This run uses the ASAP7 PDK with modified .lib files. The gates' delay, capacitance and power values were changed, so the results differ from those of the original ASAP7. The other PDK files (.lef, .gds, wire RC) are unchanged.

$ cat config.mk
export PLATFORM = asap7
export DESIGN_NAME = noc_phase_ctrl
export DESIGN_NICKNAME = d
export VERILOG_FILES = /design/src/rtl/noc_phase_ctrl.sv
export SDC_FILE = /design/constraint.sdc
export NUM_CORES = 1
export LEC_CHECK = 0
export ABC_AREA = 0
export BUFFER_PORTS_ARGS = -buffer_cell BUFx2_ASAP7_75t_R
export CAP_MARGIN = 10
export CORE_MARGIN = 1
export CORE_UTILIZATION = 55
export CORNER = TC
export CTS_CLUSTER_DIAMETER = 15
export DETAILED_ROUTE_END_ITERATION = 10
export GPL_TIMING_DRIVEN = 0
export HOLD_SLACK_MARGIN = 10.0
export MAX_ROUTING_LAYER = M5
export PLACE_DENSITY = 0.75
export SLEW_MARGIN = 20
export SYNTH_ARGS = -nofsm -noshare
export SYNTH_HDL_FRONTEND = slang
export SYNTH_SLANG_ARGS = --single-unit
export TC_NLDM_LIB_FILES = /design/modified/asap7sc7p5t_AO_RVT_TT_nldm_211120.lib /design/modified/asap7sc7p5t_INVBUF_RVT_TT_nldm_220122.lib /design/modified/asap7sc7p5t_OA_RVT_TT_nldm_211120.lib /design/modified/asap7sc7p5t_SIMPLE_RVT_TT_nldm_211120.lib /design/modified/asap7sc7p5t_SEQ_RVT_TT_nldm_220123.lib
$ cat constraint.sdc
# times in ps, capacitances in fF
create_clock -name clk -period 5010 [get_ports clk]
set_clock_uncertainty 15 [all_clocks]
set_input_delay 250.5 -clock clk [delete_from_list [all_inputs] [get_ports clk]]
set_output_delay 250.5 -clock clk [all_outputs]
set_load 5 [all_outputs]
$ cat src/rtl/noc_phase_ctrl.sv
// Run-phase controller for NoC traffic experiments: sequences IDLE/WARMUP/MEASURE/DRAIN/DONE,
// gates injection, tags measured packets and counts measured injections and ejections.
module noc_phase_ctrl #(
  parameter int NODES           = 16,
  parameter int WARMUP_PACKETS  = 1000,
  parameter int MEASURE_PACKETS = 5000,
  parameter int DRAIN_PACKETS   = 3000,
  parameter int TIMEOUT_CYCLES  = 100000,
  parameter int CNT_W           = 32
) (
  input  logic             clk,
  input  logic             reset,
  input  logic             i_start,
  input  logic [NODES-1:0] i_inj_val,
  input  logic [NODES-1:0] i_ej_val,
  input  logic [NODES-1:0] i_ej_measured,
  output logic [2:0]       o_phase,
  output logic             o_inj_en,
  output logic             o_measure_tag,
  output logic [CNT_W-1:0] o_meas_inj,
  output logic [CNT_W-1:0] o_meas_ej,
  output logic [CNT_W-1:0] o_meas_cycles,
  output logic             o_done,
  output logic             o_timeout,
  output logic             o_err
);

  typedef enum logic [2:0] {
    IDLE    = 3'd0,
    WARMUP  = 3'd1,
    MEASURE = 3'd2,
    DRAIN   = 3'd3,
    DONE    = 3'd4
  } phase_e;

  localparam logic [CNT_W-1:0] ONE    = {{(CNT_W-1){1'b0}}, 1'b1};
  localparam logic [CNT_W-1:0] W_LIM  = CNT_W'(WARMUP_PACKETS);
  localparam logic [CNT_W-1:0] M_LIM  = CNT_W'(MEASURE_PACKETS);
  localparam logic [CNT_W-1:0] D_LIM  = CNT_W'(DRAIN_PACKETS);
  localparam logic [CNT_W-1:0] TO_LIM = CNT_W'(TIMEOUT_CYCLES - 1);

  function automatic logic [CNT_W-1:0] popcount(input logic [NODES-1:0] v);
    logic [CNT_W-1:0] c;
    c = '0;
    for (int k = 0; k < NODES; k++) begin
      c = c + {{(CNT_W-1){1'b0}}, v[k]};
    end
    return c;
  endfunction

  function automatic logic [CNT_W-1:0] sat_add(input logic [CNT_W-1:0] a, input logic [CNT_W-1:0] b);
    logic [CNT_W:0] s;
    s = {1'b0, a} + {1'b0, b};
    if (s[CNT_W]) begin
      return '1;
    end else begin
      return s[CNT_W-1:0];
    end
  endfunction

  phase_e           phase_q, phase_d;
  logic [CNT_W-1:0] phase_cnt_q, phase_cnt_d, drain_cyc_q, drain_cyc_d;
  logic [CNT_W-1:0] meas_inj_q, meas_inj_d, meas_ej_q, meas_ej_d, meas_cyc_q, meas_cyc_d;
  logic             drain_met_q, drain_met_d, timeout_q, timeout_d, err_q, err_d;
  logic             inj_en_q, inj_en_d, tag_q, tag_d, done_q, done_d;
  logic [CNT_W-1:0] inj_pop, ej_pop, cnt_sum;
  logic [CNT_W:0]   ej_wide;
  logic             drain_quota;

  // Next-state and next-output decode from current state, counters and strobes.
  always_comb begin
    inj_pop     = popcount(i_inj_val);
    ej_pop      = popcount(i_ej_val & i_ej_measured);
    cnt_sum     = sat_add(phase_cnt_q, inj_pop);
    ej_wide     = {1'b0, meas_ej_q} + {1'b0, ej_pop};
    drain_quota = drain_met_q || (cnt_sum >= D_LIM);
    phase_d     = phase_q;
    phase_cnt_d = cnt_sum;
    drain_cyc_d = drain_cyc_q;
    drain_met_d = drain_met_q;
    meas_inj_d  = meas_inj_q;
    meas_ej_d   = meas_ej_q;
    meas_cyc_d  = meas_cyc_q;
    timeout_d   = timeout_q;
    err_d       = err_q;

    // Over-ejection is flagged but the count still follows the network.
    if (phase_q != IDLE) begin
      meas_ej_d = sat_add(meas_ej_q, ej_pop);
      if (ej_wide > {1'b0, meas_inj_q}) begin
        err_d = 1'b1;
      end else begin
        err_d = err_q;
      end
    end else begin
      meas_ej_d = meas_ej_q;
    end

    case (phase_q)
      IDLE, DONE: begin
        phase_cnt_d = phase_cnt_q;
        if (i_start) begin
          phase_d     = WARMUP;
          phase_cnt_d = '0;
          drain_cyc_d = '0;
          drain_met_d = 1'b0;
          meas_inj_d  = '0;
          meas_ej_d   = '0;
          meas_cyc_d  = '0;
          timeout_d   = 1'b0;
          err_d       = 1'b0;
        end else begin
          phase_d = phase_q;
        end
      end
      WARMUP: begin
        if (cnt_sum >= W_LIM) begin
          phase_d     = MEASURE;
          phase_cnt_d = '0;
        end else begin
          phase_d = WARMUP;
        end
      end
      MEASURE: begin
        meas_inj_d = sat_add(meas_inj_q, inj_pop);
        meas_cyc_d = sat_add(meas_cyc_q, ONE);
        if (cnt_sum >= M_LIM) begin
          phase_d     = DRAIN;
          phase_cnt_d = '0;
          drain_cyc_d = '0;
          drain_met_d = 1'b0;
        end else begin
          phase_d = MEASURE;
        end
      end
      DRAIN: begin
        drain_cyc_d = sat_add(drain_cyc_q, ONE);
        drain_met_d = drain_quota;
        // Completion is tested first so it wins over a simultaneous timeout.
        if (drain_quota && (meas_ej_q == meas_inj_q)) begin
          phase_d     = DONE;
          phase_cnt_d = '0;
        end else if (drain_cyc_q >= TO_LIM) begin
          phase_d     = DONE;
          phase_cnt_d = '0;
          timeout_d   = 1'b1;
        end else begin
          phase_d = DRAIN;
        end
      end
      default: begin
        phase_d = IDLE;
      end
    endcase

    inj_en_d = (phase_d == WARMUP) || (phase_d == MEASURE) || ((phase_d == DRAIN) && !drain_met_d);
    tag_d    = (phase_d == MEASURE);
    done_d   = (phase_d == DONE);
  end

  // State, counter and output registers with synchronous reset.
  always_ff @(posedge clk) begin
    if (reset) begin
      phase_q     <= IDLE;
      phase_cnt_q <= '0;
      drain_cyc_q <= '0;
      drain_met_q <= 1'b0;
      meas_inj_q  <= '0;
      meas_ej_q   <= '0;
      meas_cyc_q  <= '0;
      timeout_q   <= 1'b0;
      err_q       <= 1'b0;
      inj_en_q    <= 1'b0;
      tag_q       <= 1'b0;
      done_q      <= 1'b0;
    end else begin
      phase_q     <= phase_d;
      phase_cnt_q <= phase_cnt_d;
      drain_cyc_q <= drain_cyc_d;
      drain_met_q <= drain_met_d;
      meas_inj_q  <= meas_inj_d;
      meas_ej_q   <= meas_ej_d;
      meas_cyc_q  <= meas_cyc_d;
      timeout_q   <= timeout_d;
      err_q       <= err_d;
      inj_en_q    <= inj_en_d;
      tag_q       <= tag_d;
      done_q      <= done_d;
    end
  end

  assign o_phase       = phase_q;
  assign o_inj_en      = inj_en_q;
  assign o_measure_tag = tag_q;
  assign o_meas_inj    = meas_inj_q;
  assign o_meas_ej     = meas_ej_q;
  assign o_meas_cycles = meas_cyc_q;
  assign o_done        = done_q;
  assign o_timeout     = timeout_q;
  assign o_err         = err_q;

endmodule

$ cat asap7_excerpts/config.mk
# Excerpt of asap7/config.mk
# A value set with ?= is a default, which the design's own settings replace.
export DONT_USE_CELLS          = *x1p*_ASAP7* *xp*_ASAP7*
export DONT_USE_CELLS          += SDF* ICG*
export PLACE_DENSITY ?= 0.60
export MIN_ROUTING_LAYER       ?= M2
export MIN_CLK_ROUTING_LAYER   ?= M4
export MAX_ROUTING_LAYER       ?= M7
$ cat asap7_excerpts/tech.lef
# Excerpt of asap7/lef/asap7_tech_1x_201209.lef
LAYER M2
  TYPE ROUTING ;
  DIRECTION HORIZONTAL ;
  WIDTH 0.018 ;
  PITCH 0.045 0.036 ;
END M2
LAYER M3
  TYPE ROUTING ;
  DIRECTION VERTICAL ;
  PITCH 0.036 ;
  WIDTH 0.018 ;
END M3
LAYER M4
  TYPE ROUTING ;
  DIRECTION HORIZONTAL ;
  PITCH 0.048 ;
  WIDTH 0.024 ;
END M4
LAYER M5
  TYPE ROUTING ;
  DIRECTION VERTICAL ;
  PITCH 0.048 ;
  WIDTH 0.024 ;
END M5
LAYER M6
  TYPE ROUTING ;
  DIRECTION HORIZONTAL ;
  PITCH 0.064 ;
  WIDTH 0.032 ;
END M6
LAYER M7
  TYPE ROUTING ;
  DIRECTION VERTICAL ;
  PITCH 0.064 ;
  WIDTH 0.032 ;
  TYPE ROUTING ;
  DIRECTION VERTICAL ;
END M7
# Excerpt of asap7/lef/asap7sc7p5t_28_R_1x_220121a.lef
SITE asap7sc7p5t
  CLASS CORE ;
  SIZE 0.054 BY 0.270 ;
END asap7sc7p5t
$ cat asap7_excerpts/setRC.tcl
# Excerpt of asap7/setRC.tcl
# kohm/um and fF/um, for estimates until the routed wires are extracted.
set_layer_rc -layer M2 -resistance 4.62311E-02 -capacitance 1.84542E-01
set_layer_rc -layer M3 -resistance 3.63251E-02 -capacitance 1.53955E-01
set_layer_rc -layer M4 -resistance 2.03083E-02 -capacitance 1.89434E-01
set_layer_rc -layer M5 -resistance 1.93005E-02 -capacitance 1.71593E-01
set_layer_rc -layer M6 -resistance 1.18619E-02 -capacitance 1.76146E-01
set_layer_rc -layer M7 -resistance 1.25311E-02 -capacitance 1.47030E-01
set_wire_rc -signal -resistance 3.23151E-02 -capacitance 1.73323E-01
set_wire_rc -clock -resistance 5.13971E-02 -capacitance 1.44549E-01
$ cat asap7_excerpts/modified/cells.lib
/* modified .lib: these are not the original PDK's values */
/* Excerpt of the modified library that the flow read. It holds, for a selection of cell families,
   the type with the most total area after synthesis of run 1. Some cells of the worst setup path
   after synthesis of run 1 are included. Some of that path's arcs have their delay table, with only
   the index points near the path's slews and loads. Of an arc's conditions, only those that set its
   delay on the path are kept. Further tables are examples, with their first few index points only.
   All files have the units and conditions of the first. Other cells, attributes and tables are
   omitted. */
/* /design/modified/asap7sc7p5t_AO_RVT_TT_nldm_211120.lib (modified) */
library (asap7sc7p5t_AO_RVT_TT_nldm_211120) {
  delay_model : table_lookup;
  capacitive_load_unit (1,ff);
  leakage_power_unit : "1pW";
  time_unit : "1ps";
  voltage_unit : "1V";
  input_threshold_pct_fall : 50;
  input_threshold_pct_rise : 50;
  nom_voltage : 0.7;
  output_threshold_pct_fall : 50;
  output_threshold_pct_rise : 50;
  slew_lower_threshold_pct_fall : 10;
  slew_lower_threshold_pct_rise : 10;
  slew_upper_threshold_pct_fall : 90;
  slew_upper_threshold_pct_rise : 90;
  lu_table_template (delay_template_7x7_x1) {
    variable_1 : input_net_transition;
    variable_2 : total_output_net_capacitance;
  }
  power_lut_template (power_template_7x7_x1) {
    variable_1 : input_transition_time;
    variable_2 : total_output_net_capacitance;
  }
  cell (AO21x1_ASAP7_75t_R) {
    area : 0.08748;
    leakage_power () {
      value : 207.479;
    }
    pin (Y) {
      direction : output;
      function : "(A1 * A2) + (B)";
      max_capacitance : 46.08;
      internal_power () {
        related_pin : "B";
        when : "(!A1 * !A2)";
        rise_power (power_template_7x7_x1) {
          index_1 ("5, 10, 20");
          index_2 ("0.72, 1.44, 2.88");
          values ( \
            "0.142512, 0.148228, 0.152907", \
            "0.136646, 0.142039, 0.146891", \
            "0.130899, 0.135444, 0.141567" \
          );
        }
      }
    }
    pin (A1) {
      direction : input;
      capacitance : 0.628308;
      rise_capacitance : 0.628308;
      fall_capacitance : 0.618651;
    }
    pin (A2) {
      direction : input;
      capacitance : 0.644123;
      rise_capacitance : 0.644123;
      fall_capacitance : 0.643659;
    }
    pin (B) {
      direction : input;
      capacitance : 0.644933;
      rise_capacitance : 0.637896;
      fall_capacitance : 0.644933;
    }
  }
  cell (AOI211x1_ASAP7_75t_R) {
    area : 0.17496;
    pin (Y) {
      direction : output;
      function : "(!A1 * !B * !C) + (!A2 * !B * !C)";
      max_capacitance : 46.08;
      timing () {
        related_pin : "A2";
        timing_sense : negative_unate;
        timing_type : combinational;
        cell_fall (delay_template_7x7_x1) {
          index_1 ("40, 80");
          index_2 ("2.88, 5.76");
          values ( \
            "48.8912, 69.8187", \
            "63.9194, 86.9183" \
          );
        }
      }
    }
    pin (A1) {
      direction : input;
      capacitance : 0.928128;
      rise_capacitance : 0.919098;
      fall_capacitance : 0.928128;
    }
    pin (A2) {
      direction : input;
      capacitance : 1.02272;
      rise_capacitance : 1.00488;
      fall_capacitance : 1.02272;
    }
    pin (B) {
      direction : input;
      capacitance : 0.995159;
      rise_capacitance : 0.979668;
      fall_capacitance : 0.995159;
    }
    pin (C) {
      direction : input;
      capacitance : 1.08953;
      rise_capacitance : 1.08953;
      fall_capacitance : 1.08877;
    }
  }
}
/* /design/modified/asap7sc7p5t_INVBUF_RVT_TT_nldm_220122.lib (modified) */
library (asap7sc7p5t_INVBUF_RVT_TT_nldm_211120) {
  lu_table_template (delay_template_7x7_x1) {
    variable_1 : input_net_transition;
    variable_2 : total_output_net_capacitance;
  }
  cell (BUFx2_ASAP7_75t_R) {
    area : 0.0729;
    leakage_power () {
      value : 171.897;
    }
    pin (Y) {
      direction : output;
      function : "A";
      max_capacitance : 92.16;
      timing () {
        related_pin : "A";
        timing_sense : positive_unate;
        timing_type : combinational;
        cell_rise (delay_template_7x7_x1) {
          index_1 ("10, 20, 40");
          index_2 ("2.88, 5.76, 11.52, 23.04");
          values ( \
            "26.2235, 33.4895, 47.0683, 74.0075", \
            "30.1077, 37.2114, 50.7871, 77.7819", \
            "36.6272, 43.805, 57.4387, 84.3643" \
          );
        }
      }
    }
    pin (A) {
      direction : input;
      capacitance : 0.560993;
      rise_capacitance : 0.560993;
      fall_capacitance : 0.560941;
    }
  }
  cell (INVx1_ASAP7_75t_R) {
    area : 0.04374;
    leakage_power () {
      value : 54.2283;
    }
    pin (Y) {
      direction : output;
      function : "!A";
      max_capacitance : 46.08;
      timing () {
        related_pin : "A";
        timing_sense : negative_unate;
        timing_type : combinational;
        cell_fall (delay_template_7x7_x1) {
          index_1 ("20, 40, 80");
          index_2 ("1.44, 2.88, 5.76");
          values ( \
            "12.7056, 17.4816, 26.3121", \
            "16.9315, 23.354, 33.2965", \
            "22.532, 31.5368, 44.7854" \
          );
        }
      }
    }
    pin (A) {
      direction : input;
      capacitance : 0.588932;
      rise_capacitance : 0.588932;
      fall_capacitance : 0.588665;
    }
  }
}
/* /design/modified/asap7sc7p5t_OA_RVT_TT_nldm_211120.lib (modified) */
library (asap7sc7p5t_OA_RVT_TT_nldm_211120) {
  lu_table_template (delay_template_7x7_x1) {
    variable_1 : input_net_transition;
    variable_2 : total_output_net_capacitance;
  }
  cell (OA21x2_ASAP7_75t_R) {
    area : 0.10206;
    pin (Y) {
      direction : output;
      function : "(A1 * B) + (A2 * B)";
      max_capacitance : 92.16;
      timing () {
        related_pin : "A2";
        timing_sense : positive_unate;
        timing_type : combinational;
        cell_rise (delay_template_7x7_x1) {
          index_1 ("20, 40");
          index_2 ("1.44, 2.88, 5.76");
          values ( \
            "33.86, 38.865, 47.4426", \
            "41.1182, 46.1917, 54.8331" \
          );
        }
      }
    }
    pin (A1) {
      direction : input;
      capacitance : 0.549137;
      rise_capacitance : 0.541674;
      fall_capacitance : 0.549137;
    }
    pin (A2) {
      direction : input;
      capacitance : 0.579042;
      rise_capacitance : 0.578085;
      fall_capacitance : 0.579042;
    }
    pin (B) {
      direction : input;
      capacitance : 0.566927;
      rise_capacitance : 0.566927;
      fall_capacitance : 0.55946;
    }
  }
  cell (OAI21x1_ASAP7_75t_R) {
    area : 0.11664;
    leakage_power () {
      value : 176.507;
    }
    pin (Y) {
      direction : output;
      function : "(!A1 * !A2) + (!B)";
      max_capacitance : 46.08;
    }
    pin (A1) {
      direction : input;
      capacitance : 1.10128;
      rise_capacitance : 1.10128;
      fall_capacitance : 1.08608;
    }
    pin (A2) {
      direction : input;
      capacitance : 0.942972;
      rise_capacitance : 0.942972;
      fall_capacitance : 0.942898;
    }
    pin (B) {
      direction : input;
      capacitance : 1.23818;
      rise_capacitance : 1.23606;
      fall_capacitance : 1.23818;
    }
  }
}
/* /design/modified/asap7sc7p5t_SIMPLE_RVT_TT_nldm_211120.lib (modified) */
library (asap7sc7p5t_SIMPLE_RVT_TT_nldm_211120) {
  lu_table_template (delay_template_7x7_x1) {
    variable_1 : input_net_transition;
    variable_2 : total_output_net_capacitance;
  }
  power_lut_template (power_template_7x7_x1) {
    variable_1 : input_transition_time;
    variable_2 : total_output_net_capacitance;
  }
  cell (AND2x2_ASAP7_75t_R) {
    area : 0.08748;
    leakage_power () {
      value : 121.327;
    }
    pin (Y) {
      direction : output;
      function : "(A * B)";
      max_capacitance : 92.16;
    }
    pin (A) {
      direction : input;
      capacitance : 0.420494;
      rise_capacitance : 0.420494;
      fall_capacitance : 0.40899;
    }
    pin (B) {
      direction : input;
      capacitance : 0.4579;
      rise_capacitance : 0.457642;
      fall_capacitance : 0.4579;
    }
  }
  cell (AND4x1_ASAP7_75t_R) {
    area : 0.10206;
    pin (Y) {
      direction : output;
      function : "(A * B * C * D)";
      max_capacitance : 46.08;
      timing () {
        related_pin : "C";
        timing_sense : positive_unate;
        timing_type : combinational;
        cell_rise (delay_template_7x7_x1) {
          index_1 ("20, 40");
          index_2 ("2.88, 5.76, 11.52");
          values ( \
            "45.2486, 58.1434, 82.4448", \
            "48.8361, 61.7792, 86.0955" \
          );
        }
      }
    }
    pin (A) {
      direction : input;
      capacitance : 0.517319;
      rise_capacitance : 0.516313;
      fall_capacitance : 0.517319;
    }
    pin (B) {
      direction : input;
      capacitance : 0.480693;
      rise_capacitance : 0.480693;
      fall_capacitance : 0.470817;
    }
    pin (C) {
      direction : input;
      capacitance : 0.477894;
      rise_capacitance : 0.477894;
      fall_capacitance : 0.466398;
    }
    pin (D) {
      direction : input;
      capacitance : 0.493968;
      rise_capacitance : 0.493968;
      fall_capacitance : 0.482678;
    }
  }
  cell (FAx1_ASAP7_75t_R) {
    area : 0.20412;
    leakage_power () {
      value : 305.552;
    }
    pin (CON) {
      direction : output;
      function : "(!A * !B) + (!A * !CI) + (!B * !CI)";
      max_capacitance : 46.08;
      timing () {
        related_pin : "CI";
        timing_sense : negative_unate;
        timing_type : combinational;
        when : "(!A * B)";
        cell_rise (delay_template_7x7_x1) {
          index_1 ("10, 20, 40");
          index_2 ("1.44, 2.88, 5.76");
          values ( \
            "46.3209, 66.7815, 107.657", \
            "51.8792, 72.3119, 113.115", \
            "63.6952, 84.1375, 124.683" \
          );
        }
      }
    }
    pin (SN) {
      direction : output;
      function : "(A * B * !CI) + (A * !B * CI) + (!A * B * CI) + (!A * !B * !CI)";
      max_capacitance : 46.08;
    }
    pin (A) {
      direction : input;
      capacitance : 2.35678;
      rise_capacitance : 2.35204;
      fall_capacitance : 2.35678;
    }
    pin (B) {
      direction : input;
      capacitance : 2.57576;
      rise_capacitance : 2.57466;
      fall_capacitance : 2.57576;
    }
    pin (CI) {
      direction : input;
      capacitance : 1.92785;
      rise_capacitance : 1.92507;
      fall_capacitance : 1.92785;
    }
  }
  cell (NAND2x1_ASAP7_75t_R) {
    area : 0.08748;
    leakage_power () {
      value : 131.379;
    }
    pin (Y) {
      direction : output;
      function : "(!A) + (!B)";
      max_capacitance : 46.08;
      timing () {
        related_pin : "A";
        timing_sense : negative_unate;
        timing_type : combinational;
        cell_rise (delay_template_7x7_x1) {
          index_1 ("5, 10");
          index_2 ("0.72, 1.44, 2.88");
          values ( \
            "17.7448, 22.8136, 32.7", \
            "20.6782, 25.9133, 35.7667" \
          );
        }
      }
    }
    pin (A) {
      direction : input;
      capacitance : 1.04959;
      rise_capacitance : 1.04959;
      fall_capacitance : 1.01121;
    }
    pin (B) {
      direction : input;
      capacitance : 1.04975;
      rise_capacitance : 1.04817;
      fall_capacitance : 1.04975;
    }
  }
  cell (NOR2x1_ASAP7_75t_R) {
    area : 0.08748;
    leakage_power () {
      value : 80.4215;
    }
    pin (Y) {
      direction : output;
      function : "(!A * !B)";
      max_capacitance : 46.08;
      timing () {
        related_pin : "A";
        timing_sense : negative_unate;
        timing_type : combinational;
        cell_rise (delay_template_7x7_x1) {
          index_1 ("5, 10, 20");
          index_2 ("0.72, 1.44");
          values ( \
            "9.4011, 12.243", \
            "10.9242, 13.7885", \
            "13.3423, 16.5296" \
          );
        }
      }
    }
    pin (A) {
      direction : input;
      capacitance : 1.11151;
      rise_capacitance : 1.06975;
      fall_capacitance : 1.11151;
    }
    pin (B) {
      direction : input;
      capacitance : 1.12907;
      rise_capacitance : 1.12907;
      fall_capacitance : 1.12633;
    }
  }
  cell (OR2x2_ASAP7_75t_R) {
    area : 0.08748;
    pin (Y) {
      direction : output;
      function : "(A) + (B)";
      max_capacitance : 92.16;
      timing () {
        related_pin : "A";
        timing_sense : positive_unate;
        timing_type : combinational;
        cell_rise (delay_template_7x7_x1) {
          index_1 ("10, 20, 40, 80");
          index_2 ("1.44, 2.88, 5.76");
          values ( \
            "30.2989, 35.3665, 44.3935", \
            "35.3332, 40.3355, 49.3587", \
            "44.1638, 49.2226, 58.2615", \
            "56.3207, 61.5536, 70.6728" \
          );
        }
      }
    }
    pin (A) {
      direction : input;
      capacitance : 0.643531;
      rise_capacitance : 0.629232;
      fall_capacitance : 0.643531;
    }
    pin (B) {
      direction : input;
      capacitance : 0.66137;
      rise_capacitance : 0.66137;
      fall_capacitance : 0.65984;
    }
  }
  cell (OR3x1_ASAP7_75t_R) {
    area : 0.08748;
    leakage_power () {
      value : 138.301;
    }
    pin (Y) {
      direction : output;
      function : "(A) + (B) + (C)";
      max_capacitance : 46.08;
      internal_power () {
        related_pin : "C";
        rise_power (power_template_7x7_x1) {
          index_1 ("5, 10");
          index_2 ("0.72, 1.44");
          values ( \
            "0.126544, 0.131838", \
            "0.121878, 0.127074" \
          );
        }
      }
    }
    pin (A) {
      direction : input;
      capacitance : 0.751216;
      rise_capacitance : 0.751216;
      fall_capacitance : 0.748553;
    }
    pin (B) {
      direction : input;
      capacitance : 0.702389;
      rise_capacitance : 0.688014;
      fall_capacitance : 0.702389;
    }
    pin (C) {
      direction : input;
      capacitance : 0.702752;
      rise_capacitance : 0.687036;
      fall_capacitance : 0.702752;
    }
  }
  cell (XNOR2x2_ASAP7_75t_R) {
    area : 0.16038;
    leakage_power () {
      value : 229.441;
    }
    pin (Y) {
      direction : output;
      function : "(A * B) + (!A * !B)";
      max_capacitance : 92.16;
      timing () {
        related_pin : "A";
        timing_sense : positive_unate;
        timing_type : combinational;
        when : "B";
        cell_rise (delay_template_7x7_x1) {
          index_1 ("5, 10, 20");
          index_2 ("1.44, 2.88");
          values ( \
            "33.7396, 39.4337", \
            "35.5185, 41.2118", \
            "38.9823, 44.6567" \
          );
        }
      }
    }
    pin (A) {
      direction : input;
      capacitance : 1.02129;
      rise_capacitance : 1.01681;
      fall_capacitance : 1.02129;
    }
    pin (B) {
      direction : input;
      capacitance : 0.987365;
      rise_capacitance : 0.987365;
      fall_capacitance : 0.877559;
    }
  }
}
/* /design/modified/asap7sc7p5t_SEQ_RVT_TT_nldm_220123.lib (modified) */
library (asap7sc7p5t_SEQ_RVT_TT_nldm_220123) {
  lu_table_template (delay_template_7x7) {
    variable_1 : input_net_transition;
    variable_2 : total_output_net_capacitance;
  }
  power_lut_template (passive_power_template_7x1) {
    variable_1 : input_transition_time;
  }
  cell (DFFHQNx1_ASAP7_75t_R) {
    area : 0.2916;
    leakage_power () {
      value : 365.282;
    }
    pin (QN) {
      direction : output;
      function : "IQN";
      max_capacitance : 46.08;
      timing () {
        related_pin : "CLK";
        timing_sense : non_unate;
        timing_type : rising_edge;
        cell_rise (delay_template_7x7) {
          index_1 ("5, 10");
          index_2 ("0.72, 1.44");
          values ( \
            "84.3941, 93.1653", \
            "87.5003, 96.2815" \
          );
        }
      }
    }
    pin (CLK) {
      direction : input;
      capacitance : 0.422515;
      rise_capacitance : 0.422276;
      fall_capacitance : 0.422515;
      internal_power () {
        when : "(!D * !QN)";
        fall_power (passive_power_template_7x1) {
          index_1 ("5, 10, 20");
          values ( \
            "0.522192, 0.519069, 0.5137" \
          );
        }
      }
    }
    pin (D) {
      direction : input;
      capacitance : 0.497352;
      rise_capacitance : 0.497352;
      fall_capacitance : 0.494578;
    }
    ff (IQN,IQNN) {
      clocked_on : "CLK";
      next_state : "!D";
    }
  }
}
(results with the modified .lib)
# == Word-level counts from Yosys, hierarchy flattened ==
# Index checks and enable logic that the tools add are counted.
# word_totals
elab_cells,116
regBits,169
in_bits,51
out_inout_bits,104
# classes
n_lt_le_gt_ge,5
n_addsub,35
n_reduce_logical,15
bitwise_logic,1
muxes,35
eq_ne,13
# ops
op,n
32-bit two-way mux,14
32-bit case mux with 2 select lines,2
32-bit case mux with 4 select lines,1
32-bit by 16-bit adder with 33-bit output,3
32-bit case mux with 3 select lines,1
"32-bit by 1-bit adder with 33-bit output, second input constant",2
33-bit by 32-bit greater-than comparator with 1-bit output,1
15-bit by 1-bit adder with 16-bit output,2
32-bit == test,1
"32-bit by 10-bit >= comparator with 1-bit output, second input constant",1
"32-bit by 12-bit >= comparator with 1-bit output, second input constant",1
"32-bit by 13-bit >= comparator with 1-bit output, second input constant",1
"32-bit by 17-bit >= comparator with 1-bit output, second input constant",1
14-bit by 1-bit adder with 15-bit output,2
13-bit by 1-bit adder with 14-bit output,2
12-bit by 1-bit adder with 13-bit output,2
11-bit by 1-bit adder with 12-bit output,2
10-bit by 1-bit adder with 11-bit output,2
9-bit by 1-bit adder with 10-bit output,2
8-bit by 1-bit adder with 9-bit output,2
7-bit by 1-bit adder with 8-bit output,2
16-bit bitwise AND,1
6-bit by 1-bit adder with 7-bit output,2
5-bit by 1-bit adder with 6-bit output,2
other kinds (24),52

# == Longest topological paths before layout ==
# Gate-level depths: netlist of run 1.
# logic_depth
depth_word,25
ltp_mapped,28
mapped_depth_nobuf,25

# == Least setup slack after synthesis of run 1 ==
# Ideal clock, no wire load.
# synth_timing
path_type,input to register
from,in i_inj_val[1]
to,reg drain_cyc_q[14]
t_arrival_ps,2220.5
path_buffers,3
t_required_ps,4957.4
path_slack_ps,2736.9
stages,24
cell_sequence,FAx1 > FAx1 > INVx1 > FAx1 > INVx1 > FAx1 > AND2x2 > FAx1 > FAx1 > FAx1 > FAx1 > INVx1 > OR3x1 > BUFx2 > AOI211x1 > OR4x1 > AOI22x1 > AND4x1 > AND4x1 > OR2x2 > OA21x2 > BUFx2 > BUFx2 > OA211x2
# synth_between
elab_chain_cells,20
# synth_lines
item,line_no,text
start: declaration,14,"input logic [NODES-1:0] i_inj_val,"
1-bit by 1-bit adder with 2-bit output,46,"c = c + {{(CNT_W-1){1'b0}}, v[k]};"
2-bit by 1-bit adder with 3-bit output,46,
3-bit by 1-bit adder with 4-bit output,46,
4-bit by 1-bit adder with 5-bit output,46,
5-bit by 1-bit adder with 6-bit output,46,
6-bit by 1-bit adder with 7-bit output,46,
7-bit by 1-bit adder with 8-bit output,46,
8-bit by 1-bit adder with 9-bit output,46,
[4 not listed],n/a,
13-bit by 1-bit adder with 14-bit output,46,
14-bit by 1-bit adder with 15-bit output,46,
15-bit by 1-bit adder with 16-bit output,46,
32-bit by 16-bit adder with 33-bit output,53,"s = {1'b0, a} + {1'b0, b};"
32-bit two-way mux,54,if (s[CNT_W]) begin
32-bit by 13-bit >= comparator with 1-bit output,127,if (cnt_sum >= M_LIM) begin
2-bit != test (no source line),n/a,
3-bit AND reduction (no source line),n/a,
end signal: assignment,179,drain_cyc_q <= drain_cyc_d;
end: declaration,62,"logic [CNT_W-1:0] phase_cnt_q, phase_cnt_d, drain_cyc_q, drain_cyc_d;"
# No other way between the ends.
# A chain may end at the register's enable or synchronous reset.

# == Worst setup path in the final report of run 1 ==
# layout_timing
from,in i_inj_val[1]
to,reg phase_cnt_q[19]
# layout_between
elab_chain_cells,22
# layout_lines
item,line_no,text
1-bit by 1-bit adder with 2-bit output *,46,
2-bit by 1-bit adder with 3-bit output *,46,
3-bit by 1-bit adder with 4-bit output *,46,
4-bit by 1-bit adder with 5-bit output *,46,
5-bit by 1-bit adder with 6-bit output *,46,
6-bit by 1-bit adder with 7-bit output *,46,
7-bit by 1-bit adder with 8-bit output *,46,
8-bit by 1-bit adder with 9-bit output *,46,
[6 not listed],n/a,
15-bit by 1-bit adder with 16-bit output *,46,
32-bit by 16-bit adder with 33-bit output *,53,
32-bit two-way mux *,54,
32-bit by 12-bit >= comparator with 1-bit output,76,drain_quota = drain_met_q || (cnt_sum >= D_LIM);
1-bit logical OR,76,
1-bit logical AND,140,if (drain_quota && (meas_ej_q == meas_inj_q)) begin
32-bit two-way mux,140,
32-bit case mux with 4 select lines *,99,case (phase_q)
end signal: assignment,178,phase_cnt_q <= phase_cnt_d;
end: declaration,62,
# Every way passes the cells marked *; elsewhere a longest branch is shown, timed or not.

# == Use of the excerpt's cells after synthesis of run 1 ==
# synth_cell_usage
cell,n,area_um2
DFFHQNx1,168,48.989
AO21x1,120,10.498
OR3x1,113,9.885
XNOR2x2,58,9.302
OAI21x1,79,9.215
INVx1,193,8.442
BUFx2,115,8.384
NAND2x1,74,6.474
OR2x2,69,6.036
FAx1,29,5.919
NOR2x1,63,5.511
AND2x2,61,5.336
OA21x2,50,5.103
AND4x1,23,2.347
AOI211x1,9,1.575
types not in the excerpt (25),394,48.566
all cells,1618,191.581

# == Slew, load and delay along the worst setup path after synthesis of run 1 ==
# Ideal clock, no wire load.
# synth_launch
path_type,input to register
port_arrival_ps,250.5
# synth_path_arcs
cell,arc,edges,input_transition_ps,fanout,load_fF,cell_delay_ps,out_arrival_ps
FAx1,B -> CON,fall -> rise,0.0,3,2.36,58.0,308.5
FAx1,CON -> SN,rise -> fall,108.0,1,2.58,77.5,386.0
FAx1,B -> CON,fall -> rise,102.7,6,4.32,143.1,529.1
FAx1,CON -> SN,rise -> fall,191.2,1,0.59,54.9,584.0
INVx1,A -> Y,fall -> rise,79.9,1,2.57,34.6,618.6
FAx1,B -> CON,rise -> fall,40.2,1,0.59,45.3,663.9
FAx1,CON -> SN,fall -> rise,48.6,1,0.59,39.6,703.5
INVx1,A -> Y,rise -> fall,61.9,1,1.93,22.7,726.1
FAx1,CI -> CON,fall -> rise,25.4,1,2.35,68.0,794.2
FAx1,CON -> SN,rise -> fall,109.4,2,1.43,60.7,854.9
AND2x2,A -> Y,fall -> fall,75.6,1,1.93,44.2,899.0
FAx1,CI -> CON,fall -> rise,14.6,3,3.27,74.9,973.9
[4 not listed],n/a,n/a,n/a,n/a,n/a,n/a,n/a
OR3x1,A -> Y,rise -> rise,61.1,3,2.52,47.1,1701.8
BUFx2,A -> Y,rise -> rise,38.2,10,8.41,49.5,1751.3
AOI211x1,A2 -> Y,rise -> fall,48.0,6,4.90,66.9,1818.2
OR4x1,B -> Y,fall -> fall,94.7,3,3.27,95.0,1913.1
AOI22x1,B2 -> Y,fall -> rise,48.7,1,0.49,24.5,1937.7
AND4x1,D -> Y,rise -> rise,28.0,3,2.33,43.7,1981.3
AND4x1,C -> Y,rise -> rise,30.1,4,3.09,48.0,2029.3
OR2x2,A -> Y,rise -> rise,36.8,6,3.59,50.0,2079.3
OA21x2,A2 -> Y,rise -> rise,30.4,2,1.12,36.5,2115.9
BUFx2,A -> Y,rise -> rise,15.1,10,4.16,31.4,2147.3
BUFx2,A -> Y,rise -> rise,26.2,10,4.00,34.9,2182.2
OA211x2,C -> Y,rise -> rise,25.6,1,0.50,38.3,2220.5
# synth_capture
t_arrival_ps,2220.5
t_required_ps,4957.4
path_slack_ps,2736.9

(results with the modified .lib)
==> results.json, run 1 <==
{
  "core_area_um2": 342.0,
  "gp_congestion": 0.7336,
  "grt_max_degree": 18,
  "power.leakage_uw": 0.2843,
  "synth_cell_types": 40,
  "fin_util": 0.6253,
  "setup_viol": 0,
  "power_density_nw_per_um2": 592.9,
  "clk_pin_slew_ps": 25,
  "dr.pass1.iters": 4,
  "finalSetupTns_ps": 0,
  "rsz0062_at_grt": "no",
  "cts.sinks": 168,
  "avgSynthCellArea_um2": 0.1184,
  "initial_utilization": 0.5601,
  "globalRoute.totalOverflow": 0,
  "hp-class": "register to register",
  "critPathKind": "primary input to register",
  "viasPerCell": 8.309,
  "grt.total_usage": 0.1743,
  "status": "finished clean",
  "syn-num-nets": 1698,
  "drc_errors": 0,
  "drv_slew": 0,
  "netlist_top_cells_area": "DFFHQNx1, AO21x1, OR3x1, XNOR2x2, OAI21x1",
  "seq_area_um2": 48.99,
  "tightest_slew_ps": 226.6,
  "io_pins": 155,
  "syn-instance-count": 1618,
  "ant_nets": 0,
  "area_growth_pct": 11.64,
  "netlist.area_leader.share": 0.2557,
  "cts_root_buffer": "BUFx4",
  "nets": 1876,
  "htreeDepth": 4,
  "synth_top_area_cell": "DFFHQNx1",
  "ir_worst_vdd_mv": 0.3371,
  "max_freq_ghz": 0.4693,
  "worstPathRequired_ps": 5063,
  "wirelength_um": 4835,
  "floorplan.die_area_um2": 427.0,
  "min_period_ps": 2131,
  "clockBufferDepth": 2,
  "fin_crit_sh": 0.4254,
  "yosys_warnings": 1,
  "cts_tree": "built",
  "synth-async-reset-ratio": 0,
  "hpwl_um": 3738,
  "vias": 16160,
  "ys.flop_type": "DFFHQNx1",
  "crit_arrival_ps": 2184,
  "port_buffers": 154,
  "multi_input_area_um2": 125.8,
  "grt_pass1_wl_um": 7423,
  "synth_area_um2": 191.6,
  "rows": 68,
  "first_global_vias": 14300,
  "seq_area_frac_synth": 0.2557,
  "cp-end-kind": "register",
  "maxSlewHeadroom": 0.2919,
  "clk_latency_ps": 111,
  "hold_slack_ps": 87.33,
  "synth_common_cells": "INVx1, DFFHQNx1, AO21x1",
  "drt_iter0_markers": 397,
  "critPathLaunchType": "primary input",
  "cts_hold_buf": 0,
  "postCtsSetupBuffers": 0,
  "hold_viol": 0,
  "drive_gt1_frac": 0.3643,
  "ys_ff_latch": 168,
  "synthMostInstantiatedCell": "INVx1",
  "routedWlPerCell_um": 2.486,
  "die_h_um": 20.66,
  "cts_made_buffers": 17,
  "antenna_cells": 0,
  "ctsResizeCount": 0,
  "maxCapViolations": 0,
  "n_fill_cell": 1897,
  "crit_fanout": 10,
  "die_w_um": 20.66
}
==> path summary, 6_finish.rpt <==
path | to | cells after the start | startpoint | slack (ps)
setup / recovery | phase_cnt_q[19]$_SDFFE_PP0P_ | 26 | i_inj_val[1] | 2879
hold / removal | o_meas_cycles[31]$_SDFFE_PP0P_ | 1 | o_meas_cycles[31]$_SDFFE_PP0P_ | 87
setup reg to reg | o_err$_SDFF_PP0_ | 20 | o_meas_ej[0]$_SDFF_PP0_ | 3259
hold reg to reg | o_meas_cycles[31]$_SDFFE_PP0P_ | 1 | o_meas_cycles[31]$_SDFFE_PP0P_ | 87
==> worst max-delay path, stage by stage <==
cell	delay, ps
BUFx2	23
FAx1	151
FAx1	234
INVx1	36
FAx1	87
INVx1	24
FAx1	135
AND2x2	48
FAx1	78
FAx1	201
BUFx2	55
FAx1	62
FAx1	109
INVx1	48
OR3x1	74
BUFx2	54
AOI21x1	39
AND5x1	52
XNOR2x2	69
NOR3x1	17
AND5x1	63
AO31x2	44
AO33x2	58
OAI21x1	51
BUFx2	72
OAI22x1	35
==> per-layer routing <==
| metal | routed length, µm | global-route usage | share of wire | vias up |
|---|---|---|---|---|
| M1 | - | - | - | 6052 |
| M2 | 1785 | 0.3187 | 0.37 | 8760 |
| M3 | 2378 | 0.2711 | 0.49 | 1206 |
| M4 | 564 | 0.03712 | 0.12 | 143 |
| M5 | 107 | 0.02232 | 0.022 | 0 |
| M6 | 0 | - | 0 | 0 |
| M7 | 0 | - | 0 | - |
==> cell families (layout without fill, tap and decap cells) <==
logic type,count (synthesis),count (layout),share of synthesized area
and+or+nand+nor,549,549,0.2668
AOI/OAI and AO/OA,482,482,0.2918
buffers and inverters,308,499,0.08782
DFF,168,168,0.2557
xor gates and xnor gates,71,71,0.05944
adders and majority gates,40,40,0.03843
==> layout by cell type (no fill, tap or decap), drive strengths merged, types with 5 or more instances in the layout <==
cell type,Yosys,final
OA211,65,65
INV,193,199
OA21,50,50
OAI22,18,18
OAI21,79,79
AO211,5,5
OR5,17,17
DFFHQN,168,168
FA,29,29
AOI22,8,8
OA22,6,6
NOR3,11,11
AND3,52,52
OA31,8,8
NAND3,5,5
OR3,114,114
BUF,115,295
AND4,23,23
AND5,14,14
MAJ,11,11
XNOR2,58,58
AO21,120,120
NOR2,63,63
AND2,61,61
AOI211,9,9
XOR2,13,13
OR2,69,69
NAND2,74,74
AOI21,28,28
CKINVDC,0,5
AO32,65,65
AO221,7,7
OR4,46,46
==> report_power, final <==
part,leakage (µW),internal (µW),switching (µW)
Combinational,0.215,25.4,28.3
Clock,0.0103,17.7,17.0
Sequential,0.0585,37.2,0.915
Total,0.284,80.3,46.2
==> through the flow <==
stage | instance area (µm²) | total power, µW | setup slack (ps) | std cells
floorplan | 191.6 | 85.67 | 2737 | 1618
global placement | 206.8 | 91.44 | 2469 | 1908
detailed placement | 207.1 | 93.22 | 2774 | 1913
CTS | 213.9 | 126.7 | 2884 | 1945
global route | 213.9 | 130.1 | 2807 | 1945
finish | 213.9 | 126.8 | 2879 | 1945
==> sequential cells by signal, indices dropped and copies added, names as in the netlist, 3 cells and up <==
signal,count
o_meas_inj,32
drain_cyc_q,32
o_meas_ej,32
o_meas_cycles,32
phase_cnt_q,32
o_phase,3
==> layout make-up <==
cell class / count / share of cell area
multi-input cells: 1142 / 0.5880
flip-flops and latches: 168 / 0.2290
repair buffers: 159 / 0.05419
inverters: 193 / 0.03947
plain buffers: 115 / 0.03920
clock buffers: 21 / 0.02113
well taps: 136 / 0.01854
clock inverters: 11 / 0.01043
Note: power is estimated with default switching activity, not from simulation.
==> inputs of run 2 (changes only) <==
--- a/config.mk
+++ b/config.mk
@@ -5,7 +5,7 @@
 export SDC_FILE = /design/constraint.sdc
 export NUM_CORES = 1
 export LEC_CHECK = 0
-export ABC_AREA = 0
+export ABC_AREA = 1
 export BUFFER_PORTS_ARGS = -buffer_cell BUFx2_ASAP7_75t_R
 export CAP_MARGIN = 10
 export CORE_MARGIN = 1
==> constraint.sdc (replaced) <==
# times in ps, capacitances in fF
create_clock -name clk -period 2130 [get_ports clk]
set_clock_uncertainty 15 [all_clocks]
set_input_delay 106.5 -clock clk [delete_from_list [all_inputs] [get_ports clk]]
set_output_delay 106.5 -clock clk [all_outputs]
set_load 5 [all_outputs]
(results with the modified .lib)
==> results.json, run 2 <==
{
  "crit_arrival_ps": 1821,
  "wirelength_um": 4584,
  "power.total_uw": 322.7,
  "ys_ff_latch": 168,
  "synth_common_cells": "INVx1, NOR2x1, AND2x2",
  "seq_area_frac_synth": 0.2396,
  "antenna_cells": 0,
  "netlist_top_cells_area": "DFFHQNx1, NOR2x1, AND2x2, OA21x2, INVx1",
  "seq_area_um2": 48.99,
  "grt_pass1_wl_um": 7252,
  "drt_iter0_markers": 263,
  "clk_pin_slew_ps": 23,
  "core_area_um2": 368.5,
  "fin_area_um2": 226.6,
  "power.leakage_uw": 0.2761,
  "cts_tree": "built",
  "critPathKind": "primary input to register",
  "port_buffers": 153,
  "rsz0062_at_grt": "no",
  "initial_utilization": 0.5549,
  "max_freq_ghz": 0.5687,
  "maxSlewHeadroom": 0.3400,
  "synth-async-reset-ratio": 0,
  "setup_viol": 0,
  "htreeDepth": 4,
  "dr.pass1.iters": 4,
  "syn-instance-count": 1832,
  "synth_cell_types": 41,
  "fin_util": 0.6148,
  "cp-end-kind": "register",
  "grt_max_degree": 17,
  "drc_errors": 0,
  "status": "finished clean",
  "maxCapViolations": 0,
  "gp_congestion": 0.6634,
  "post_dp_cell_area_um2": 220.2,
  "slowest_delay_ps": 196,
  "cts_root_buffer": "BUFx4",
  "syn-num-nets": 1912,
  "ir_worst_vdd_mv": 0.6866,
  "synth_area_um2": 204.5,
  "cts_made_buffers": 17,
  "finalSetupTns_ps": 0,
  "hpwl_um": 3668,
  "tightest_slew_ps": 211.2,
  "fin_crit_sh": 0.8256,
  "die_w_um": 21.28,
  "clockBufferDepth": 2,
  "hold_viol": 0,
  "yosys_warnings": 1,
  "routedWlPerCell_um": 2.117,
  "n_fill_cell": 2080,
  "avgSynthCellArea_um2": 0.1116,
  "postCtsSetupBuffers": 0,
  "drive_gt1_frac": 0.3599,
  "crit_fanout": 10,
  "min_period_ps": 1759,
  "rows": 71,
  "area_growth_pct": 10.79,
  "cpMaxStageDelayCell": "FAx1",
  "floorplan.die_area_um2": 452.9,
  "ctsResizeCount": 0,
  "globalRoute.totalOverflow": 0,
  "clk_latency_ps": 110,
  "vias": 15620,
  "io_pins": 155,
  "synthMostInstantiatedCell": "INVx1",
  "multi_input_area_um2": 134.6,
  "final_common_cell": "INVx1",
  "hold_slack_ps": 28.08,
  "ant_nets": 0,
  "ys.flop_type": "DFFHQNx1",
  "first_global_vias": 14610,
  "worstPathRequired_ps": 2193,
  "final_cell_mix": "INVx1, NOR2x1, BUFx2",
  "die_h_um": 21.28,
  "cpMostUsedCell": "FAx1",
  "synth_top_area_cell": "DFFHQNx1",
  "critPathLaunchType": "primary input",
  "viasPerCell": 7.214,
  "hp-class": "primary input to register",
  "drv_slew": 0,
  "nets": 2090,
  "cts.sinks": 168,
  "netlist.area_leader.share": 0.2396,
  "grt.total_usage": 0.1597,
  "power_density_nw_per_um2": 1424,
  "cts_hold_buf": 1
}
## run 2: cell types whose count changed after synthesis, moves of 86 or more
| cell | change |
|---|---|
| NOR2x1 | +237 |
| AND2x2 | +127 |
| OR3x1 | -86 |
| OA21x2 | +95 |
| AND3x1 | +90 |
| INVx1 | +110 |
## run 2: kinds of logic (layout without fill, tap and decap cells)
family,count (synthesis),in the layout,share of synthesized area
buffers and inverters,393,584,0.1022
AOI/OAI and AO/OA,380,380,0.2077
adders and majority gates,32,32,0.03087
DFF,168,168,0.2396
and+or+nand+nor,781,781,0.3585
xor gates and xnor gates,78,78,0.06117
## run 2: per-layer routing
metal  vias up  GRT usage  wire [µm]
M1        6209          -          -
M3         834     0.2648       2367
M6           0          -          0
M5           0    0.02298        105
M7           -          -          0
M2        8452     0.2792       1735
M4         124    0.02429        375
## run 2: path summary, 6_finish.rpt
check                                       from                              to  slack (ps)  cells after the start
hold / removal                             reset           o_phase[0]$_SDFF_PP0_          28                      3
setup / recovery                    i_inj_val[1]    phase_cnt_q[12]$_SDFFE_PP0P_         371                     34
setup reg to reg         o_meas_ej[0]$_SDFF_PP0_                o_err$_SDFF_PP0_         541                     27
hold reg to reg   o_meas_cycles[26]$_SDFFE_PP0P_  o_meas_cycles[26]$_SDFFE_PP0P_          79                      1
## run 2: final cells by class
class	count	share of cell area
inverter	315	0.06184
buffer	78	0.03044
tap	142	0.01828
multi-input combinational	1271	0.5941
clock buffer	21	0.02053
timing repair buffer	159	0.05116
sequential	168	0.2162
clock inverter	11	0.007401
## run 2: through the flow
step | std cells | setup slack [ps]
after global placement | 2127 | -22.84
final | 2165 | 371.5
after global routing | 2165 | 278.0
after detailed placement | 2132 | 243.7
after CTS | 2165 | 360.7
after floorplan | 1832 | 237.0
## run 2: worst max-delay path, delay by kind of cell
| kind | cells | cell delay, ps |
|---|---|---|
| simple gates | 13 | 336 |
| compound gates | 2 | 51 |
| fa+ha+maj | 8 | 961 |
| buf+inv | 11 | 353 |
## run 2: power breakdown
part | internal (µW) | total (µW) | switching, µW | leakage [µW]
registers | 91.3 | 94.9 | 3.49 | 0.0588
clock network | 42.2 | 80.3 | 38.0 | 0.0102
logic | 65.9 | 148 | 81.5 | 0.207
total | 199 | 323 | 123 | 0.276
==> inputs of run 3 (changes only) <==
==> constraint.sdc (replaced) <==
# times in ps, capacitances in fF
create_clock -name clk -period 1765 [get_ports clk]
set_clock_uncertainty 15 [all_clocks]
set_input_delay 88.25 -clock clk [delete_from_list [all_inputs] [get_ports clk]]
set_output_delay 88.25 -clock clk [all_outputs]
set_load 5 [all_outputs]
(results with the modified .lib)
==> results.json, run 3 (synthesized netlist as in run 2, its figures left out) <==
{
  "maxSlewHeadroom": 0.3127,
  "maxCapViolations": 0,
  "place_inst": 2131,
  "critPathKind": "primary input to register",
  "dr.pass1.iters": 4,
  "floorplan.die_area_um2": 452.9,
  "hold_slack_ps": 19.09,
  "routedWlPerCell_um": 2.128,
  "rr_worst_depth": 27,
  "cp-end-kind": "register",
  "cpMostUsedCell": "FAx1",
  "grt_max_degree": 17,
  "viasPerCell": 7.247,
  "htreeDepth": 4,
  "status": "finished clean",
  "ant_nets": 0,
  "hold_start": "reset",
  "r2r_end": "o_err$_SDFF_PP0_",
  "route.m4.wl_um": 418,
  "clockBufferDepth": 2,
  "ctsResizeCount": 0,
  "hold_viol": 0,
  "nets": 2091,
  "vias": 15700,
  "cts_tree": "built",
  "grt.total_usage": 0.1597,
  "critical_path.top_delay_family": "adder cells",
  "io_pins": 155,
  "final_common_cell": "INVx1",
  "grt_pass1_wl_um": 7205,
  "fin_crit_sh": 0.9620,
  "cts_made_buffers": 17,
  "r2r_start": "o_meas_ej[0]$_SDFF_PP0_",
  "drc_errors": 0,
  "setup_viol": 0,
  "crit_cells": 34,
  "fin_util": 0.6171,
  "wl_m3_um": 2315,
  "cts_root_buffer": "BUFx4",
  "critPathLaunchType": "primary input",
  "drv_slew": 0,
  "cpMaxStageDelayCell": "FAx1",
  "initial_utilization": 0.5549,
  "tightest_slew_ps": 219.9,
  "globalRoute.totalOverflow": 0,
  "whs_path_depth": 3,
  "slowest_delay_ps": 185,
  "worstPathRequired_ps": 1829,
  "gp_congestion": 0.6463,
  "finalNonFillerCells": 2166,
  "min_period_ps": 1698,
  "max_freq_ghz": 0.5889,
  "clk_latency_ps": 109,
  "n_fill_cell": 2029,
  "drive_gt1_frac": 0.3617,
  "die_w_um": 21.28,
  "power_density_nw_per_um2": 1744,
  "core_area_um2": 368.5,
  "wl_m2_um": 1779,
  "antenna_cells": 0,
  "hpwl_um": 3674,
  "port_buffers": 153,
  "drt_iter0_markers": 207,
  "crit_fanout": 10,
  "power.leakage_uw": 0.2798,
  "die_h_um": 21.28,
  "clk_pin_slew_ps": 20,
  "reg2reg_slack_ps": 96,
  "timing.critical_path.buf_inv": 11,
  "min_to": "o_phase[0]$_SDFF_PP0_",
  "hp-class": "primary input to register",
  "cts.sinks": 168,
  "final_cell_mix": "INVx1, NOR2x1, BUFx2",
  "rows": 71,
  "ir_worst_vdd_mv": 0.6641,
  "area_growth_pct": 11.21,
  "first_global_vias": 14640,
  "crit_arrival_ps": 1762,
  "wirelength_um": 4610
}
## run 3: cell count changes in the layout (fill, tap and decap cells not counted), sizes merged
| cell | delta |
|---|---|
| INV | -4 |
| CKINVDC | -3 |
| BUF | +8 |
## run 3: cell type report
cell class / instances / area [µm²] / share of cell area
timing repair buffer: 160 / 11.69 / 0.05141
clock buffer: 28 / 5.963 / 0.02622
tap: 142 / 4.141 / 0.01821
inverter: 315 / 14.03 / 0.06167
clock inverter: 4 / 0.3499 / 0.001539
buffer: 78 / 7.538 / 0.03314
sequential: 168 / 48.99 / 0.2154
multi-input combinational: 1271 / 134.7 / 0.5924
## run 3: how the worst max path moves through the flow
stage / startpoint / endpoint / slack, ps
after floorplan: i_inj_val[1] / phase_cnt_q[3]$_SDFFE_PP0P_ / -44
after global placement: i_inj_val[1] / phase_cnt_q[12]$_SDFFE_PP0P_ / -262
after detailed placement: i_inj_val[1] / phase_cnt_q[20]$_SDFFE_PP0P_ / -98
after CTS: i_inj_val[1] / phase_cnt_q[20]$_SDFFE_PP0P_ / 17
after global routing: i_inj_val[1] / phase_cnt_q[12]$_SDFFE_PP0P_ / -5
final: i_inj_val[1] / phase_cnt_q[20]$_SDFFE_PP0P_ / 67
## run 3: timing repair
item / in CTS / in global routing
hold buffers: 1 / 0
setup buffers: 0 / 2
endpoints found under the hold margin: 2 / 0
setup endpoints to repair: 0 / 66
## run 3: layer usage
metal / track usage / vias to the layer above / share of wire
M1: - / 6210 / -
M2: 0.2819 / 8526 / 0.39
M3: 0.2599 / 850 / 0.50
M4: 0.02883 / 112 / 0.091
M5: 0.02236 / 0 / 0.021
M6: - / 0 / 0
M7: - / - / 0
## run 3: metrics by stage
stage / power (µW) / setup TNS, ps / area, µm² / setup WS, ps
final: 396.7 / 0 / 227.4 / 67.05
after global routing: 409.0 / -52.12 / 227.4 / -4.522
after CTS: 396.8 / 0 / 227.3 / 16.98
after detailed placement: 296.0 / -5862 / 220.9 / -97.98
after global placement: 290.9 / -20655 / 220.6 / -261.7
after floorplan: 271.7 / -1840 / 205.3 / -44.36
## run 3: worst min-delay path, cell delays in order
cell	delay, ps
BUFx2	17
BUFx2	35
AOI21x1	21
## run 3: power by group
| group | total [µW] | internal [µW] | switching (µW) |
|---|---|---|---|
| clock | 103 | 60.4 | 43.0 |
| sequential | 114 | 110 | 4.06 |
| combinational | 179 | 80.5 | 98.3 |
| total | 397 | 251 | 145 |
